==> src/rtl/pr_release_queue.sv <==
// pr_release_queue
//   Commit-side source of freed physical registers. Rename pushes one record
//   {has_dest, old_pr} per renamed instruction, in program order. Retirement
//   pops records in order. The old_pr values of popped dest-writing records
//   are packed into registered lanes that feed the free list.
//
//   Ports
//     clk, rst_n               clock (rising edge), async active-low reset
//     stall                    freezes every register
//     flush, flush_pos         mispredict recovery; tail <= flush_pos
//     alloc_valid/has_dest     4 rename slots; old_pr_in0..3 = previous mappings
//     commit_cnt               instructions retiring this cycle (0..4)
//     free_pr_num_out0..3      packed freed PRs; unused lanes are 0
//     free_pr_cnt              number of valid lanes
//     tail_pos                 current tail, checkpointed by rename
//     queue_full/queue_empty   occupancy > DEPTH-4 / occupancy == 0
//     err_flag                 only when PR_RELEASE_CHECK_EN is defined:
//                              sticky over-commit / write-while-full flag
module pr_release_queue #(
  parameter int DEPTH = 64,
  parameter int PR_W  = 6,
  parameter int PTR_W = 7
) (
  input  logic             clk,
  input  logic             rst_n,
  input  logic             stall,
  input  logic             flush,
  input  logic [PTR_W-1:0] flush_pos,
  input  logic [3:0]       alloc_valid,
  input  logic [3:0]       alloc_has_dest,
  input  logic [PR_W-1:0]  old_pr_in0,
  input  logic [PR_W-1:0]  old_pr_in1,
  input  logic [PR_W-1:0]  old_pr_in2,
  input  logic [PR_W-1:0]  old_pr_in3,
  input  logic [2:0]       commit_cnt,
  output logic [PR_W-1:0]  free_pr_num_out0,
  output logic [PR_W-1:0]  free_pr_num_out1,
  output logic [PR_W-1:0]  free_pr_num_out2,
  output logic [PR_W-1:0]  free_pr_num_out3,
  output logic [2:0]       free_pr_cnt,
  output logic [PTR_W-1:0] tail_pos,
`ifdef PR_RELEASE_CHECK_EN
  output logic             err_flag,
`endif
  output logic             queue_full,
  output logic             queue_empty
);
  localparam int IDX_W = PTR_W - 1;

  logic [PTR_W-1:0]           head, tail, occ;
  logic [DEPTH-1:0]           rec_dest;
  logic [DEPTH-1:0][PR_W-1:0] rec_pr;
  logic [3:0][PR_W-1:0]       old_pr, pk_pr, out_pr;
  logic [3:0][2:0]            wr_off;
  logic [3:0][IDX_W-1:0]      wr_idx, rd_idx;
  logic [2:0]                 alloc_n, pop_n, pk_cnt, out_cnt;
  logic                       wr_en;

  assign old_pr[0] = old_pr_in0;
  assign old_pr[1] = old_pr_in1;
  assign old_pr[2] = old_pr_in2;
  assign old_pr[3] = old_pr_in3;

  // Wrap bit makes tail-head the true occupancy even across passes.
  assign occ         = tail - head;
  assign queue_full  = occ > PTR_W'(DEPTH - 4);
  assign queue_empty = (tail == head);
  assign tail_pos    = tail;
  assign wr_en       = !flush && !queue_full;

  // Compaction: each valid slot lands at tail + (valid slots before it).
  always_comb begin
    alloc_n = 3'd0;
    for (int i = 0; i < 4; i++) begin
      wr_off[i] = alloc_n;
      alloc_n   = alloc_n + {2'b0, alloc_valid[i]};
    end
  end

  for (genvar g = 0; g < 4; g++) begin : g_lane
    assign wr_idx[g] = tail[IDX_W-1:0] + IDX_W'(wr_off[g]);
    assign rd_idx[g] = head[IDX_W-1:0] + IDX_W'(g);
  end

  // Pop size clamped to pre-edge occupancy, so same-cycle writes never pop.
  always_comb begin
    pop_n = (commit_cnt > 3'd4) ? 3'd4 : commit_cnt;
    if (PTR_W'(pop_n) > occ) pop_n = occ[2:0];
  end

  // Pack has_dest records of the popped window into lanes in age order.
  always_comb begin
    pk_pr  = '0;
    pk_cnt = 3'd0;
    for (int j = 0; j < 4; j++) begin
      if (3'(j) < pop_n && rec_dest[rd_idx[j]]) begin
        pk_pr[pk_cnt[1:0]] = rec_pr[rd_idx[j]];
        pk_cnt             = pk_cnt + 3'd1;
      end
    end
  end

  always_ff @(posedge clk or negedge rst_n) begin
    if (!rst_n) begin
      head     <= '0;
      tail     <= '0;
      rec_dest <= '0;
      rec_pr   <= '0;
      out_pr   <= '0;
      out_cnt  <= 3'd0;
    end else if (!stall) begin
      head    <= head + PTR_W'(pop_n);
      out_pr  <= pk_pr;
      out_cnt <= pk_cnt;
      if (flush)
        tail <= flush_pos;
      else if (!queue_full)
        tail <= tail + PTR_W'(alloc_n);
      if (wr_en) begin
        for (int i = 0; i < 4; i++) begin
          if (alloc_valid[i]) begin
            rec_dest[wr_idx[i]] <= alloc_has_dest[i];
            rec_pr[wr_idx[i]]   <= alloc_has_dest[i] ? old_pr[i] : '0;
          end
        end
      end
    end
  end

  assign free_pr_num_out0 = out_pr[0];
  assign free_pr_num_out1 = out_pr[1];
  assign free_pr_num_out2 = out_pr[2];
  assign free_pr_num_out3 = out_pr[3];
  assign free_pr_cnt      = out_cnt;

`ifdef PR_RELEASE_CHECK_EN
  always_ff @(posedge clk or negedge rst_n) begin
    if (!rst_n)
      err_flag <= 1'b0;
    else if (!stall && ((PTR_W'(commit_cnt) > occ) || (|alloc_valid && queue_full)))
      err_flag <= 1'b1;
  end
`endif

endmodule
==> config.mk <==
export PLATFORM = asap7
export DESIGN_NAME = pr_release_queue
export DESIGN_NICKNAME = d
export VERILOG_FILES = /design/src/rtl/pr_release_queue.sv
export SDC_FILE = /design/constraint.sdc
export NUM_CORES = 2
export LEC_CHECK = 0
export BUFFER_PORTS_ARGS = -buffer_cell BUFx2_ASAP7_75t_R
export CORE_UTILIZATION = 32
export CORNER = TC
export CTS_CLUSTER_SIZE = 12
export DETAILED_ROUTE_END_ITERATION = 8
export MAX_ROUTING_LAYER = M5
export PLACE_DENSITY = 0.6
export SLEW_MARGIN = 10
export SYNTH_ARGS = -nofsm -noshare
export SYNTH_HDL_FRONTEND = slang
export SYNTH_SLANG_ARGS = --single-unit
export TNS_END_PERCENT = 20
==> constraint.sdc <==
# times in ps, capacitances in fF
create_clock -name clk -period 1000 [get_ports clk]
set_clock_uncertainty 10 [all_clocks]
set_input_delay 100 -clock clk [delete_from_list [all_inputs] [get_ports clk]]
set_output_delay 100 -clock clk [all_outputs]
set_load 1 [all_outputs]
==> out/results.tsv <==
stage	metric	value	unit
cts	cts_setup_buffers	0	
layout	nets	7386	
global_route	overflow	0	
placement	place.gp.congestion	0.787	
placement	detailed_place_hpwl	24900	µm
sta	timing.fmax	1.11	GHz
floorplan	die_area	2830	µm²
sta	relSlewSlack	-0.0246	
floorplan	rows	189	
synthesis	avgSynthCellArea	0.115	µm²
layout	seqCellArea	185	µm²
synthesis	netlist_instances	7287	
synthesis	async_reset_ff_frac	1.00	
pwr	ir_worst_vdd	0.00523	V
layout	utilization	0.332	
floorplan	die_x	53.2	µm
layout	instances_no_fill	7904	
detailed_routing	route.detailed.drc	0	
status	status	complete, but fails checks	
cts	hold_buffers	2	
sta	rsz0062_at_grt	no	
status	violations	slew limit	
detailed_routing	viasPerCell	10.7	
synthesis	ys_types	48	
cts	cts_tree	done	
detailed_routing	wl_per_cell	4.78	µm
cts	h-tree-depth	2	
placement	dp.cells	7850	
floorplan	core_area	2610	µm²
layout	multi_input_area	579	µm²
pwr	p_leak	748	nW
min_path	hold_path.class	primary input to async pin	
layout	filler_cell_count	12500	
setup_path	critPathKind	flop to flop	
synthesis	synth_area	839	µm²
floorplan	initial_core_util	0.321	
layout	insertedDiodeCount	0	
setup_path	cp_max_fo	98	
setup_path	startpoint_type	flop	
pwr	power.total	6.96	mW
sta	slew_violations	24	
cts	clockRootBuffer	BUFx16f	
synthesis	synth-main-ff-cell	DFFASRHQNx1	
global_route	track_usage	0.196	
sta	worstMarginPinSlew	328	ps
synthesis	seq_area_frac_synth	0.221	
sta	post-route-period-util	0.902	
floorplan	pin_count	82	
cts	cts_resized	0	
cts	cts.path.max_buffers	3	
flow_run	drv_cap	0	
detailed_routing	vias	84800	
sta	min_period	902	ps
setup_path	cp.required	1077	ps
pwr	power_density	8040	nW/µm²
global_route	grt_max_degree	155	
synthesis	ys.warnings.count	1	
detailed_routing	dr.pass1.iters	8	
placement	portBuffers	81	
detailed_routing	wirelength	37800	µm
layout	drive_above_1_share	0.328	
synthesis	ys_seq_elements	489	
global_route	grt_pass1_vias	65600	
sta	setup_violations	0	
sta	hold_viol_final	0	
global_route	grt_pass1_wl	49800	µm
setup_path	arrival	978	ps
detailed_routing	drtIter0Drc	4125	
cts	insertion_delay	102	ps
cts	clk_pin_slew	14	ps
floorplan	die_h	53.2	µm
cts	clock_sinks	489	
detailed_routing	ant_nets	0	
sta	setup_tns	0	ps
cts	numCtsBuffers	46	
setup_path	setup.worst_path.end_class	flop	
layout	areaGrowthSynthToFinish	3.25	%
worst paths after layout:
path,from,endpoint,slack [ps],cells past startpoint
worst min-delay path,rst_n,rec_pr[128],27,3
worst max register to register,head[0],free_pr_num_out2[2],98,11
min in group clk,flush_pos[6],tail_pos[6],29,3
worst min register to register,free_pr_cnt[1],free_pr_cnt[1],47,1
worst max-delay path,head[0],free_pr_num_out2[2],98,11
max in group asynchronous,rst_n,rec_dest[40],698,4
cell usage after synthesis, drive strengths merged (24+ instances only):
cell type  number  area, µm²
OA211        1025        120
OR3           298       26.1
OR2           144       12.6
AO32           74       8.63
AO22           28       3.67
INV           496       21.8
AND3          291       25.5
OA21          559       57.1
XNOR2          41       6.60
OAI21          24       2.80
AO221         468       68.2
AND2          300       26.2
DFFASRHQN     489        185
AOI21         145       16.9
NAND2        1013       88.6
AOI211         40       7.00
BUF           702       52.0
AO21          877       76.7
NOR2          141       12.3
kinds of logic (layout without fill, tap and decap cells):
logic type | count (synthesis) | after routing | synth area share
other | 1 | 489 | 0.0000522
and+or+nand+nor | 2233 | 2233 | 0.234
adders and majority gates | 8 | 8 | 0.00186
buffers and inverters | 1198 | 758 | 0.0880
AOI/OAI and AO/OA | 3312 | 3312 | 0.446
DFF | 489 | 489 | 0.221
xor gates and xnor gates | 46 | 46 | 0.00883
state kept, by name, summed over array words and instances, names as in the netlist:
register / count
free_pr_num_out2: 6
free_pr_num_out0: 6
head: 7
free_pr_num_out3: 6
rec_dest: 64
rec_pr: 384
free_pr_cnt: 3
tail_pos: 7
free_pr_num_out1: 6
critical path, cell delays in order, from the launching register on:
cell	delay, ps
DFFASRHQNx1	116
BUFx10	58
BUFx24	53
OA211x2	98
OR3x1	32
AND3x1	25
OR3x1	42
NAND3x1	29
AOI211x1	105
NAND2x1	99
AOI211x1	65
AO221x1	45
area by class of cell:
cell class	instances	area share
clock buffer	50	0.0243
timing repair buffer	212	0.0233
sequential	489	0.214
inverter	496	0.0252
multi-input combinational	5599	0.669
tap	569	0.0192
tie	489	0.0247
per-stage QoR:
stage	hold slack [ps]	area [µm²]	setup slack [ps]
after CTS	10.7	865	181
final	26.6	866	98.4
after detailed placement	47.2	844	174
after global routing	24.8	866	115
after global placement	47.9	844	192
after floorplan	45.1	860	306
metal layers:
metal,wire (µm),global-route usage
M2,11400,0.335
M3,16800,0.288
M4,7840,0.0782
M5,1830,0.0374
M6,0,-
M7,0,-
where the power goes:
group | switching (mW) | internal (mW) | leakage (nW) | total, mW
clock network | 0.251 | 0.476 | 34.4 | 0.728
logic | 2.84 | 2.16 | 627 | 5.00
registers | 0.353 | 0.883 | 86.8 | 1.24
cells in the final DEF (no fill, tap or decap), drive strengths merged, types with 4 or more instances in the layout:
cell type     n
OA211      1025
NAND2      1013
AO21        877
OA21        559
INV         496
DFFASRHQN   489
TIEHI       489
AO221       468
AND2        300
OR3         298
AND3        291
BUF         262
AOI21       145
OR2         144
NOR2        141
AO32         74
XNOR2        41
AOI211       40
AO22         28
OAI21        24
AO222        23
OR4          23
AND4         12
OA31         10
OA22          7
FA            7
AO211         6
AO31          6
XOR2          5
NAND3         5
OAI22         5
AOI221        4
No activity file was read; power rests on OpenSTA's default activity.
